## src/rtl/arb_wrr_burst.sv

```systemverilog
// Weighted round-robin arbiter with burst hold and optional watchdog.
// Optional feature macro: ARB_TIMEOUT_EN (idle-beat release after TO_CYC).
module arb_wrr_burst #(
  parameter int N      = 4,
  parameter int IW     = 2,
  parameter int WW     = 4,
  parameter int TO_CYC = 64
) (
  input  logic            i_clk,
  input  logic            i_rstn,
  input  logic [N-1:0]    i_req,
  input  logic [N*WW-1:0] i_weight,
  input  logic            i_beat,
  input  logic            i_last,
  output logic [N-1:0]    o_gnt,
  output logic [IW-1:0]   o_gnt_id,
  output logic            o_busy,
  output logic            o_timeout
);

  if (IW != $clog2(N)) begin : g_bad_iw
    $error("IW must equal clog2(N)");
  end
  if (TO_CYC < 1) begin : g_bad_to
    $error("TO_CYC must be at least 1");
  end

  typedef enum logic {
    S_IDLE,
    S_GRANT
  } state_t;

  state_t state;
  state_t state_nx;

  logic [N-1:0]   gnt_nx;
  logic [IW-1:0]  gnt_id_nx;
  logic           busy_nx;
  logic           timeout_nx;
  logic [IW-1:0]  ptr;
  logic [IW-1:0]  ptr_nx;
  logic [IW-1:0]  ptr_after;
  logic [WW-1:0]  credit;
  logic [WW-1:0]  credit_nx;

  logic [IW-1:0]  scan_base;
  logic [2*N-1:0] req_dbl;
  logic [N-1:0]   req_rot;
  logic [IW-1:0]  off;
  logic [IW:0]    win_sum;
  logic [IW-1:0]  win;
  logic           found;
  logic [WW-1:0]  win_weight;

  logic in_grant;
  logic drop;
  logic spend;
  logic done;
  logic to_hit;
  logic rel;
  logic issue;

  // Burst accounting: drop wins over a same-cycle beat
  always_comb begin
    in_grant = (state == S_GRANT);
    drop     = in_grant && ~|(i_req & o_gnt);
    spend    = in_grant && !drop && i_beat;
    done     = spend && ((credit == WW'(1)) || i_last);
  end

`ifdef ARB_TIMEOUT_EN
  localparam int TW = $clog2(TO_CYC + 1);

  logic [TW-1:0] wd;
  logic [TW-1:0] wd_nx;

  // Watchdog next value: cleared by grant issue or any beat
  always_comb begin
    to_hit = in_grant && !drop && !i_beat &&
             (wd == TW'(TO_CYC - 1));
    wd_nx  = wd;
    if (issue || (in_grant && i_beat)) begin
      wd_nx = '0;
    end else if (in_grant) begin
      wd_nx = wd + TW'(1);
    end
  end

  // Watchdog counter register
  always_ff @(posedge i_clk or negedge i_rstn) begin
    if (!i_rstn) begin
      wd <= '0;
    end else begin
      wd <= wd_nx;
    end
  end
`else
  // No watchdog: a stalled grantee keeps the grant
  always_comb begin
    to_hit = 1'b0;
  end
`endif

  // Release decision and the pointer it would leave behind
  always_comb begin
    rel = drop || done || to_hit;
    if (o_gnt_id == IW'(N - 1)) begin
      ptr_after = '0;
    end else begin
      ptr_after = o_gnt_id + IW'(1);
    end
    scan_base = in_grant ? ptr_after : ptr;
  end

  // Rotating priority scan starting at scan_base
  always_comb begin
    req_dbl = {i_req, i_req} >> scan_base;
    req_rot = req_dbl[N-1:0];
    off     = '0;
    found   = 1'b0;
    for (int i = N - 1; i >= 0; i--) begin
      if (req_rot[i]) begin
        off   = IW'(i);
        found = 1'b1;
      end
    end
    win_sum = {1'b0, scan_base} + {1'b0, off};
    if (win_sum >= (IW + 1)'(N)) begin
      win_sum = win_sum - (IW + 1)'(N);
    end
    win = win_sum[IW-1:0];
  end

  // Winner's credit, zero weight promoted to one
  always_comb begin
    win_weight = '0;
    for (int k = 0; k < N; k++) begin
      if (IW'(k) == win) begin
        win_weight = i_weight[k*WW +: WW];
      end
    end
    if (win_weight == '0) begin
      win_weight = WW'(1);
    end
    issue = found && (!in_grant || rel);
  end

  // FSM state register
  always_ff @(posedge i_clk or negedge i_rstn) begin
    if (!i_rstn) begin
      state <= S_IDLE;
    end else begin
      state <= state_nx;
    end
  end

  // FSM next-state logic
  always_comb begin
    state_nx = state;
    unique case (state)
      S_IDLE: begin
        if (found) begin
          state_nx = S_GRANT;
        end
      end
      S_GRANT: begin
        if (rel && !found) begin
          state_nx = S_IDLE;
        end
      end
      default: state_nx = S_IDLE;
    endcase
  end

  // FSM outputs: grant, pointer and credit next values
  always_comb begin
    gnt_nx     = o_gnt;
    gnt_id_nx  = o_gnt_id;
    busy_nx    = o_busy;
    ptr_nx     = ptr;
    credit_nx  = credit;
    timeout_nx = to_hit;
    if (in_grant && rel) begin
      ptr_nx    = ptr_after;
      gnt_nx    = '0;
      busy_nx   = 1'b0;
      credit_nx = '0;
    end else if (spend) begin
      if (credit != '0) begin
        credit_nx = credit - WW'(1);
      end
    end
    if (issue) begin
      for (int k = 0; k < N; k++) begin
        gnt_nx[k] = (IW'(k) == win);
      end
      gnt_id_nx = win;
      busy_nx   = 1'b1;
      credit_nx = win_weight;
    end
  end

  // Registered outputs and arbitration state
  always_ff @(posedge i_clk or negedge i_rstn) begin
    if (!i_rstn) begin
      o_gnt     <= '0;
      o_gnt_id  <= '0;
      o_busy    <= 1'b0;
      o_timeout <= 1'b0;
      ptr       <= '0;
      credit    <= '0;
    end else begin
      o_gnt     <= gnt_nx;
      o_gnt_id  <= gnt_id_nx;
      o_busy    <= busy_nx;
      o_timeout <= timeout_nx;
      ptr       <= ptr_nx;
      credit    <= credit_nx;
    end
  end

endmodule
```

## config.mk

```make
export PLATFORM = asap7
export DESIGN_NAME = arb_wrr_burst
export DESIGN_NICKNAME = d
export VERILOG_FILES = /design/src/rtl/arb_wrr_burst.sv
export SDC_FILE = /design/constraint.sdc
export NUM_CORES = 1
export LEC_CHECK = 0
export BUFFER_PORTS_ARGS = -buffer_cell BUFx2_ASAP7_75t_R
export CAP_MARGIN = 20
export CORE_ASPECT_RATIO = 0.75
export CORE_UTILIZATION = 45
export CORNER = WC
export CTS_CLUSTER_DIAMETER = 50
export CTS_CLUSTER_SIZE = 8
export DETAILED_ROUTE_END_ITERATION = 7
export PLACE_DENSITY = 0.72
export SLEW_MARGIN = 20
export SYNTH_ARGS = -nofsm -noshare
export SYNTH_HDL_FRONTEND = slang
export SYNTH_SLANG_ARGS = --single-unit
```

## constraint.sdc

```tcl
# times in ps, capacitances in fF
create_clock -name i_clk -period 540 [get_ports i_clk]
set_input_delay 54 -clock i_clk [delete_from_list [all_inputs] [get_ports i_clk]]
set_output_delay 54 -clock i_clk [all_outputs]
set_load 1 [all_outputs]
```

==> flow_metrics.py, run 1 <==
metrics = {
    "outcome": {
        "run_status": "finished clean",
    },
    "routing": {
        "wl_per_cell_microns": 1.743,
        "drt_first_pass_iters": 2,
        "avgViaCountPerCell": 6.631,
        "finalWirelength_microns": 373,
        "ant_nets": 0,
        "vias": 1419,
        "detailedRoute.firstIterationViolations": 47,
        "route.detailed.drc": 0,
    },
    "floorplan": {
        "initial_core_util": 0.4772,
        "io_pins": 32,
        "die-area_sq_um": 68.33,
        "chipHeight_microns": 7.413,
        "die_x_microns": 9.217,
        "num_rows": 19,
        "core_area_sq_um": 36.84,
    },
    "grt": {
        "gr-total-overflow": 0,
        "grt_first_pass_wirelength_microns": 623,
        "vias_in_the_first_global_route": 1344,
        "largest_net_degree_at_the_start_of_global_routing": 15,
        "grt_usage": 0.07015,
    },
    "setup_path": {
        "number_of_buffer_and_inverter_stages_on_the_critical_path": 1,
        "critical_path_class": "flop to flop",
        "timing.critical_path.cells": "BUFx6f -> AND2x2 -> OR3x1 -> AO22x2 -> AO221x2 -> AO32x1 -> AOI21x1 -> AND4x1 -> OA211x2",
        "critical-path-top-delay-family": "compound AO/OA/AOI/OAI gates",
        "worstSetupStartpointType": "flop",
        "critPathArrivalTime_ps": 562,
        "critical_path.endpoint_type": "flop",
        "critical_path_required_ps": 577,
        "cell_with_the_biggest_individual_delay_on_the_critical_path": "DFFASRHQNx1",
        "critical_path.max_stage_delay_ps": 98,
        "critical_path_fanout_max": 12,
    },
    "finish": {
        "syn_to_final_growth_pct": 22.39,
        "design.final.nets": 201,
        "fin_area_sq_um": 21.52,
        "final_util": 0.5841,
        "antennaDiodeCount": 0,
        "layout.filler_cells": 204,
        "share_of_post_route_cells_with_drive_strength_above_1": 0.3920,
    },
    "synth": {
        "syn-instance-count": 130,
        "synth-async-reset-ratio": 1.000,
        "yosys_warnings": 1,
        "synth.cell_area_sq_um": 17.58,
        "synth_seq_area_share": 0.3018,
        "most_used_flip_flop_cell_after_synthesis": "DFFASRHQNx1",
        "ys_ff_latch": 14,
        "synth.distinct_cells": 39,
        "avgSynthCellArea_sq_um": 0.1353,
    },
    "placed_design": {
        "post_dp_cell_area_sq_um": 21.05,
        "buffer_ports.inserted": 30,
        "place.detailed.hpwl_microns": 309.4,
        "gp_routability_congestion": 0.5083,
    },
    "sta": {
        "layout_worst_path_cycle_share": 0.9727,
        "hold_violations": 0,
        "worst_clock_skew_ps": 5.424,
        "timing.max_slew.rel_slack": 0.6335,
        "timing.fmax_ghz": 1.904,
        "number_of_endpoints_failing_setup_at_the_final_stage": 0,
        "setup_tns_ps": 0,
        "grt_setup_unrepaired": "false",
        "tightest_slew_ps": 117.3,
        "slew_violations": 0,
        "timing.hold.ws_ps": 13.26,
        "min_period_ps": 525.3,
    },
    "clock_network": {
        "worstSkewPairLatency_ps": 63,
        "cts_buffers": 3,
        "cts_htree_levels": 1,
        "post_cts.resized_instances": 0,
        "ctsLongestPathBuffers": 2,
        "cts-root-buf": "BUFx2",
        "worst_setup_hold_path_clk_slew_ps": 39,
        "cts_post_setup_buffers_inserted": 0,
        "clkSinkCount": 14,
        "tritoncts_clock_tree": "done",
    },
    "hold_path": {
        "worst_hold_path_type": "input port to async pin",
    },
    "power": {
        "power_per_cell_area_nw_per_um2": 8669,
        "cellLeakagePower_nw": 190.8,
        "worst_ir_drop_vdd_mv": 2.579,
    },
    "run": {
        "max_cap_viols": 0,
    },
}
==> cell type report <==
type                    count  area [sq um]  share of cell area
well taps                  38         1.108             0.05149
clock buffers               4        0.3937             0.01829
tie cells                  15        0.6561             0.03049
inverters                  15        0.6561             0.03049
repair buffers             36         2.697              0.1253
multi-input cells          92         10.70              0.4973
flip-flops and latches     14         5.307              0.2466
==> cells in the final DEF (no fill, tap or decap), drive strengths merged, types with 4 or more instances in the layout <==
cell / instances
TIEHI: 14
AO22: 9
BUF: 40
NAND2: 9
AO21: 9
INV: 15
AO32: 4
AND2: 10
OR3: 5
DFFASRHQN: 14
NOR2: 6
OAI21: 5
OA21: 5
==> worst paths after layout <==
check                                 end  slack, ps  depth (start not counted)        start
worst max-delay path            credit[0]         15                          9     in_grant
worst min-delay path               o_busy         13                          2       i_rstn
worst max register to register  credit[0]         15                          9     in_grant
worst min register to register  credit[3]         83                          1    credit[3]
max in group asynchronous        in_grant        494                          2       i_rstn
min in group i_clk              credit[3]         51                          4  i_weight[3]
==> registers in the layout, indices dropped and copies added (netlist names) <==
register,cells
in_grant,1
o_gnt,4
o_busy,1
ptr,2
o_gnt_id,2
credit,4
==> synth_stat cells, types with 4 or more instances <==
cell type | number | share of area
AO22x1 | 7 | 0.052
DFFASRHQNx1 | 14 | 0.30
INVx1 | 15 | 0.037
NOR2x1 | 5 | 0.025
OR3x1 | 5 | 0.025
AO32x1 | 4 | 0.027
OA21x2 | 5 | 0.029
OAI21x1 | 5 | 0.033
AO21x1 | 9 | 0.045
NAND2x1 | 9 | 0.045
AND2x2 | 9 | 0.045
==> layer usage <==
metal  vias to the layer above  share of wire  routed length [microns]  track usage
M4                          21           0.11                       40      0.02952
M5                           0          0.054                       20      0.02593
M1                         550              -                        -            -
M6                           0              0                        0            0
M7                           -              0                        0            0
M2                         749           0.40                      151       0.1684
M3                          99           0.43                      161       0.1225
==> power breakdown <==
| part | leakage [nW] | switching, mW | internal [mW] |
|---|---|---|---|
| sequential | 33.6 | 0.00783 | 0.0387 |
| combinational | 151 | 0.0618 | 0.0612 |
| clock | 6.13 | 0.00752 | 0.00929 |
==> cells by family (layout without fill, tap and decap cells) <==
family	count (synthesis)	after routing	share of synthesized area
flops	14	14	0.3018
simple gates	38	38	0.2040
xor+xnor	2	2	0.01824
buf+inv	22	55	0.08458
other cells	2	15	0.004975
compound gates	52	52	0.3864
==> repair_timing <==
item	in CTS	in global routing
setup endpoints to repair	0	0
hold buffers	1	0
endpoints found under the hold margin	14	0
==> per-stage QoR <==
| stage | std cells | setup slack (ps) | power, mW |
|---|---|---|---|
| 2_1_floorplan | 143 | 2.364 | 0.1511 |
| 3_3_place_gp | 209 | 26.33 | 0.1682 |
| 3_5_place_dp | 209 | 19.81 | 0.1694 |
| 4_1_cts | 214 | 16.17 | 0.1866 |
| 5_1_grt | 214 | 3.227 | 0.1942 |
| 6_report | 214 | 14.72 | 0.1865 |
==> worst reg2reg max path: stages (launching register included) <==
cell         delay [ps]
DFFASRHQNx1          98
BUFx6f               44
AND2x2               42
OR3x1                46
AO22x2               42
AO221x2              66
AO32x1               52
AOI21x1              26
AND4x1               46
OA211x2              39
(Power assumes the default switching activity.)
==> run 2, diff against run 1 <==
--- a/config.mk
+++ b/config.mk
@@ -8,12 +8,12 @@
 export BUFFER_PORTS_ARGS = -buffer_cell BUFx2_ASAP7_75t_R
 export CAP_MARGIN = 20
 export CORE_ASPECT_RATIO = 0.75
-export CORE_UTILIZATION = 45
+export CORE_UTILIZATION = 49
 export CORNER = WC
 export CTS_CLUSTER_DIAMETER = 50
 export CTS_CLUSTER_SIZE = 8
 export DETAILED_ROUTE_END_ITERATION = 7
-export PLACE_DENSITY = 0.72
+export PLACE_DENSITY = 0.77
 export SLEW_MARGIN = 20
 export SYNTH_ARGS = -nofsm -noshare
 export SYNTH_HDL_FRONTEND = slang
==> run 2 against run 1 <==
Sequential power is essentially flat. Setup slack lost 0.49 ps. Worst hold slack worse by 1.9 ps. Critical path depth stayed put. Register-to-register slack is essentially flat. Die area fell by 6.2%. Global-route usage is 0.93 points higher. Sequential share of layout area increased by 0.067 points. Non-clock buffer count unchanged. Fmax barely moved. Critical endpoint unchanged. Largest power group unchanged. Highest routed layer unchanged.
==> flow_metrics.py, run 2 (same netlist as run 1, synthesis figures left out) <==
metrics = {
    "outcome": {
        "run_status": "finished clean",
    },
    "clock_network": {
        "cts_buffers": 3,
        "worstSkewPairLatency_ps": 65,
        "cts-root-buf": "BUFx2",
        "post_cts.resized_instances": 0,
        "worst_setup_hold_path_clk_slew_ps": 44,
        "clkSinkCount": 14,
        "cts_post_setup_buffers_inserted": 0,
        "cts_htree_levels": 1,
        "tritoncts_clock_tree": "done",
        "ctsLongestPathBuffers": 2,
    },
    "floorplan": {
        "num_rows": 18,
        "chipHeight_microns": 7.188,
        "die_x_microns": 8.917,
        "die-area_sq_um": 64.10,
        "initial_core_util": 0.5275,
        "core_area_sq_um": 33.33,
        "io_pins": 32,
    },
    "finish": {
        "top_regs": "credit x4, o_gnt x4",
        "syn_to_final_growth_pct": 22.06,
        "layout.cells.most_common_list": "BUFx2 (38), INVx1 (15), DFFASRHQNx1 (14), TIEHIx1 (14)",
        "share_of_post_route_cells_with_drive_strength_above_1": 0.3920,
        "fin_cells": 212,
        "antennaDiodeCount": 0,
        "design.final.nets": 201,
        "final_common_cell": "BUFx2",
    },
    "setup_path": {
        "cell_with_the_biggest_individual_delay_on_the_critical_path": "DFFASRHQNx1",
        "r2r_slack_ps": 14,
        "worstSetupStartpointType": "flop",
        "critical_path_fanout_max": 12,
        "regToRegEndpoint": "credit[0]",
        "critical_path_class": "flop to flop",
        "critPathArrivalTime_ps": 566,
        "rr_startpoint": "in_grant",
        "critical_path.endpoint_type": "flop",
        "worst_r2r_path_cells": 9,
        "timing.critical_path.cells": "BUFx6f -> AND2x2 -> OR3x1 -> AO22x2 -> AO221x2 -> AO32x1 -> AOI21x1 -> AND4x1 -> OA211x2",
        "critical_path.max_stage_delay_ps": 99,
        "critical_path_required_ps": 580,
    },
    "placed_design": {
        "place_worst_setup_slack_ps": 18.52,
        "place.detailed.hpwl_microns": 315.3,
        "buffer_ports.inserted": 30,
        "gp_routability_congestion": 0.5336,
        "dp_cells": 207,
    },
    "power": {
        "pwr-share-clk": 0.093,
        "net-switching-power_uw": 78.57,
        "total_power_uw": 187.9,
        "power.switching_fraction": 0.4180,
        "p_seq_frac": 0.249,
        "internal-power_uw": 109.2,
        "worst_ir_drop_vdd_mv": 2.144,
        "power_per_cell_area_nw_per_um2": 8757,
        "cellLeakagePower_nw": 190.8,
        "p_comb_frac": 0.658,
    },
    "sta": {
        "slew_violations": 0,
        "setup_tns_ps": 0,
        "timing.fmax_ghz": 1.902,
        "tightest_slew_ps": 122.7,
        "timing.max_slew.rel_slack": 0.6165,
        "grt_setup_unrepaired": "false",
        "min_period_ps": 525.8,
        "hold_violations": 0,
        "worst_clock_skew_ps": 6.611,
        "post-route-worst-setup-slack_ps": 14.23,
        "layout_worst_path_cycle_share": 0.9736,
        "number_of_endpoints_failing_setup_at_the_final_stage": 0,
    },
    "routing": {
        "ant_nets": 0,
        "avgViaCountPerCell": 6.892,
        "detailedRoute.firstIterationViolations": 21,
        "vias": 1461,
        "drt_first_pass_iters": 2,
        "route.detailed.drc": 0,
        "finalWirelength_microns": 396,
        "wl_per_cell_microns": 1.868,
    },
    "grt": {
        "grt_usage": 0.07944,
        "grt_first_pass_wirelength_microns": 636,
        "vias_in_the_first_global_route": 1375,
        "largest_net_degree_at_the_start_of_global_routing": 15,
        "gr-total-overflow": 0,
    },
    "hold_path": {
        "worst_hold_path_type": "input port to async pin",
    },
    "run": {
        "max_cap_viols": 0,
    },
}
run 2: cell counts in the layout (fill, tap and decap cells not counted):
Identical to the previous run, type by type.
run 2: metrics by stage:
stage          cell area [sq um]  hold WS [ps]    util
4_1_cts                    21.46         11.33  0.6439
6_report                   21.46         11.32  0.6439
2_1_floorplan              18.15         25.75       -
3_5_place_dp               21.00         71.38  0.6299
5_1_grt                    21.46         12.77  0.6439
3_3_place_gp               21.00         71.09  0.6299
run 2: power groups by stage:
stage | clock network, mW | logic, mW | registers [mW]
2_1_floorplan | 0 | 0.103 | 0.0481
3_3_place_gp | 0 | 0.121 | 0.0471
3_5_place_dp | 0 | 0.122 | 0.0474
4_1_cts | 0.0178 | 0.123 | 0.0467
5_1_grt | 0.0186 | 0.129 | 0.0474
6_report | 0.0176 | 0.124 | 0.0467
run 2: how the worst max path moves through the flow:
stage | slack [ps] | startpoint | cells after the start | endpoint
global route | 3 | in_grant | 9 | credit[0]
detailed placement | 19 | in_grant | 9 | credit[0]
CTS | 15 | in_grant | 9 | credit[0]
finish | 14 | in_grant | 9 | credit[0]
global placement | 26 | in_grant | 9 | credit[0]
floorplan | 2 | o_gnt_id[0] | 9 | credit[0]
run 2: routing by layer:
metal / up-vias / track usage / wire [microns]
M1: 550 / - / -
M2: 795 / 0.1813 / 156
M3: 100 / 0.1523 / 174
M4: 16 / 0.03056 / 48
M5: 0 / 0.02436 / 17
M6: 0 / 0 / 0
M7: - / 0 / 0
run 2: critical path, delay by kind of cell, from the launching register on:
kind | cells | cell delay, ps
AOI/OAI and AO/OA | 5 | 225
buffers and inverters | 1 | 44
DFF | 1 | 99
and+or+nand+nor | 3 | 134
run 2: repair_timing:
item / CTS / global route
hold buffers: 1 / 0
setup endpoints to repair: 0 / 0
hold endpoints to repair: 14 / 0
run 2: layout make-up:
cell class / instances / area [sq um]
Timing Repair Buffer: 36 / 2.697
Multi-Input combinational cell: 92 / 10.70
Sequential cell: 14 / 5.307
Tap cell: 36 / 1.050
Inverter: 15 / 0.6561
Tie cell: 15 / 0.6561
Clock buffer: 4 / 0.3937
Fill cell: 178 / 11.87
==> run 3, diff against run 2 <==
--- a/config.mk
+++ b/config.mk
@@ -14,7 +14,7 @@
 export CTS_CLUSTER_SIZE = 8
 export DETAILED_ROUTE_END_ITERATION = 7
 export PLACE_DENSITY = 0.77
-export SLEW_MARGIN = 20
+export REMOVE_ABC_BUFFERS = 1
 export SYNTH_ARGS = -nofsm -noshare
 export SYNTH_HDL_FRONTEND = slang
 export SYNTH_SLANG_ARGS = --single-unit
==> run 3 against run 2 <==
Setup slack improved by 0.11 ps. Global-route usage barely moved. Wire length up 0.51%. Clock power is essentially flat. Sequential cell count is the same. Worst hold slack better by 2.5 ps. Clock-buffer cell count unchanged. Sequential power about the same. Total power about the same. Critical path depth did not move. Sequential share of layout area is the same. Critical endpoint unchanged. Highest routed layer unchanged.
==> flow_metrics.py, run 3 (same netlist as run 1, synthesis figures left out) <==
metrics = {
    "outcome": {
        "run_status": "finished clean",
    },
    "sta": {
        "min_period_ps": 525.7,
        "slew_violations": 0,
        "tightest_slew_ps": 120.6,
        "number_of_endpoints_failing_setup_at_the_final_stage": 0,
        "setup_tns_ps": 0,
        "timing.fmax_ghz": 1.902,
        "grt_setup_unrepaired": "false",
        "hold_violations": 0,
        "timing.max_slew.rel_slack": 0.6232,
        "worst_clock_skew_ps": 5.213,
        "layout_worst_path_cycle_share": 0.9734,
    },
    "setup_path": {
        "cell_with_the_biggest_individual_delay_on_the_critical_path": "DFFASRHQNx1",
        "critical_path.max_stage_delay_ps": 102,
        "critical_path.endpoint_type": "flop",
        "critPathArrivalTime_ps": 567,
        "critical_path_required_ps": 582,
        "critical_path_fanout_max": 12,
        "timing.critical_path.cells": "BUFx6f -> AND2x2 -> OR3x1 -> AO22x2 -> AO221x2 -> AO32x1 -> AOI21x1 -> AND4x1 -> OA211x2",
        "critical_path_class": "flop to flop",
        "worstSetupStartpointType": "flop",
    },
    "finish": {
        "share_of_post_route_cells_with_drive_strength_above_1": 0.3920,
        "design.final.nets": 201,
        "fin_cells": 212,
        "top_regs": "credit x4, o_gnt x4",
        "fin_area_sq_um": 21.46,
        "syn_to_final_growth_pct": 22.06,
        "final_common_cell": "BUFx2",
        "antennaDiodeCount": 0,
        "layout.cells.most_common_list": "BUFx2 (38), INVx1 (15), DFFASRHQNx1 (14), TIEHIx1 (14)",
    },
    "routing": {
        "route.detailed.drc": 0,
        "drt_first_pass_iters": 2,
        "m3_length_microns": 182,
        "topRoutingLayerUsed": "M5",
        "vias": 1456,
        "detailedRoute.firstIterationViolations": 31,
        "m2Wirelength_microns": 156,
        "ant_nets": 0,
        "total_length_of_routed_m4_wires_microns": 39,
        "finalWirelength_microns": 398,
        "avgViaCountPerCell": 6.868,
        "wl_per_cell_microns": 1.877,
    },
    "power": {
        "worst_ir_drop_vdd_mv": 2.510,
        "power_per_cell_area_nw_per_um2": 8749,
        "cellLeakagePower_nw": 190.8,
    },
    "floorplan": {
        "initial_core_util": 0.5275,
        "num_rows": 18,
        "core_area_sq_um": 33.33,
        "die-area_sq_um": 64.10,
        "die_x_microns": 8.917,
        "chipHeight_microns": 7.188,
        "io_pins": 32,
    },
    "grt": {
        "vias_in_the_first_global_route": 1410,
        "grt_usage": 0.07950,
        "largest_net_degree_at_the_start_of_global_routing": 15,
        "gr-total-overflow": 0,
        "grt_first_pass_wirelength_microns": 628,
    },
    "clock_network": {
        "cts-root-buf": "BUFx2",
        "post_cts.resized_instances": 0,
        "ctsLongestPathBuffers": 2,
        "worstSkewPairLatency_ps": 63,
        "worst_setup_hold_path_clk_slew_ps": 41,
        "cts_buffers": 3,
        "tritoncts_clock_tree": "done",
        "postCtsHoldBufs": 1,
        "clkSinkCount": 14,
        "cts_htree_levels": 1,
        "cts_post_setup_buffers_inserted": 0,
    },
    "hold_path": {
        "worst_hold_path_type": "input port to async pin",
    },
    "run": {
        "max_cap_viols": 0,
    },
    "placed_design": {
        "gp_routability_congestion": 0.5225,
        "post_dp_cell_area_sq_um": 21.00,
        "buffer_ports.inserted": 30,
        "place.detailed.hpwl_microns": 323.4,
        "dp_cells": 207,
    },
}
==> run 3: power breakdown <==
part | leakage (nW) | internal (mW) | total, mW | switching (mW)
registers | 33.6 | 0.0387 | 0.0466 | 0.00788
logic | 151 | 0.0612 | 0.124 | 0.0625
clock network | 6.13 | 0.00930 | 0.0173 | 0.00797
total | 191 | 0.109 | 0.188 | 0.0784
==> run 3: through the flow <==
stage            util  hold WS (ps)  setup slack (ps)  total power [mW]
2_1_floorplan       -         25.75            -13.99            0.1443
3_3_place_gp   0.6299         71.05             25.29            0.1681
3_5_place_dp   0.6299         72.26             16.94            0.1701
4_1_cts        0.6439         13.40             15.66            0.1880
5_1_grt        0.6439         14.08             5.296            0.1953
6_report       0.6439         13.82             14.34            0.1878
==> run 3: path summary, 6_finish.rpt <==
check                       startpoint         to  slack [ps]  depth (start not counted)
setup / recovery              in_grant  credit[0]          14                          9
hold / removal                  i_rstn  credit[0]          14                          2
setup reg to reg              in_grant  credit[0]          14                          9
hold reg to reg              credit[3]  credit[3]          83                          1
max in group asynchronous       i_rstn     ptr[0]         493                          2
min in group i_clk         i_weight[3]  credit[3]          50                          4
==> run 3: cell type report <==
class                   instances  area [sq um]
inverters                      15        0.6561
clock buffers                   4        0.3937
multi-input cells              92         10.70
fillers                       187         11.87
well taps                      36         1.050
tie cells                      15        0.6561
flip-flops and latches         14         5.307
repair buffers                 36         2.697
==> run 3: routing by layer <==
metal	vias up	global-route usage
M6	0	0
M7	-	0
M5	0	0.02436
M2	800	0.1719
M3	89	0.1637
M1	550	-
M4	17	0.02666
==> run 3: worst max-delay path, delay by kind of cell, from the launching register on <==
family / cells / cell delay, ps
compound gates: 5 / 225
flops: 1 / 102
buf+inv: 1 / 44
simple gates: 3 / 132
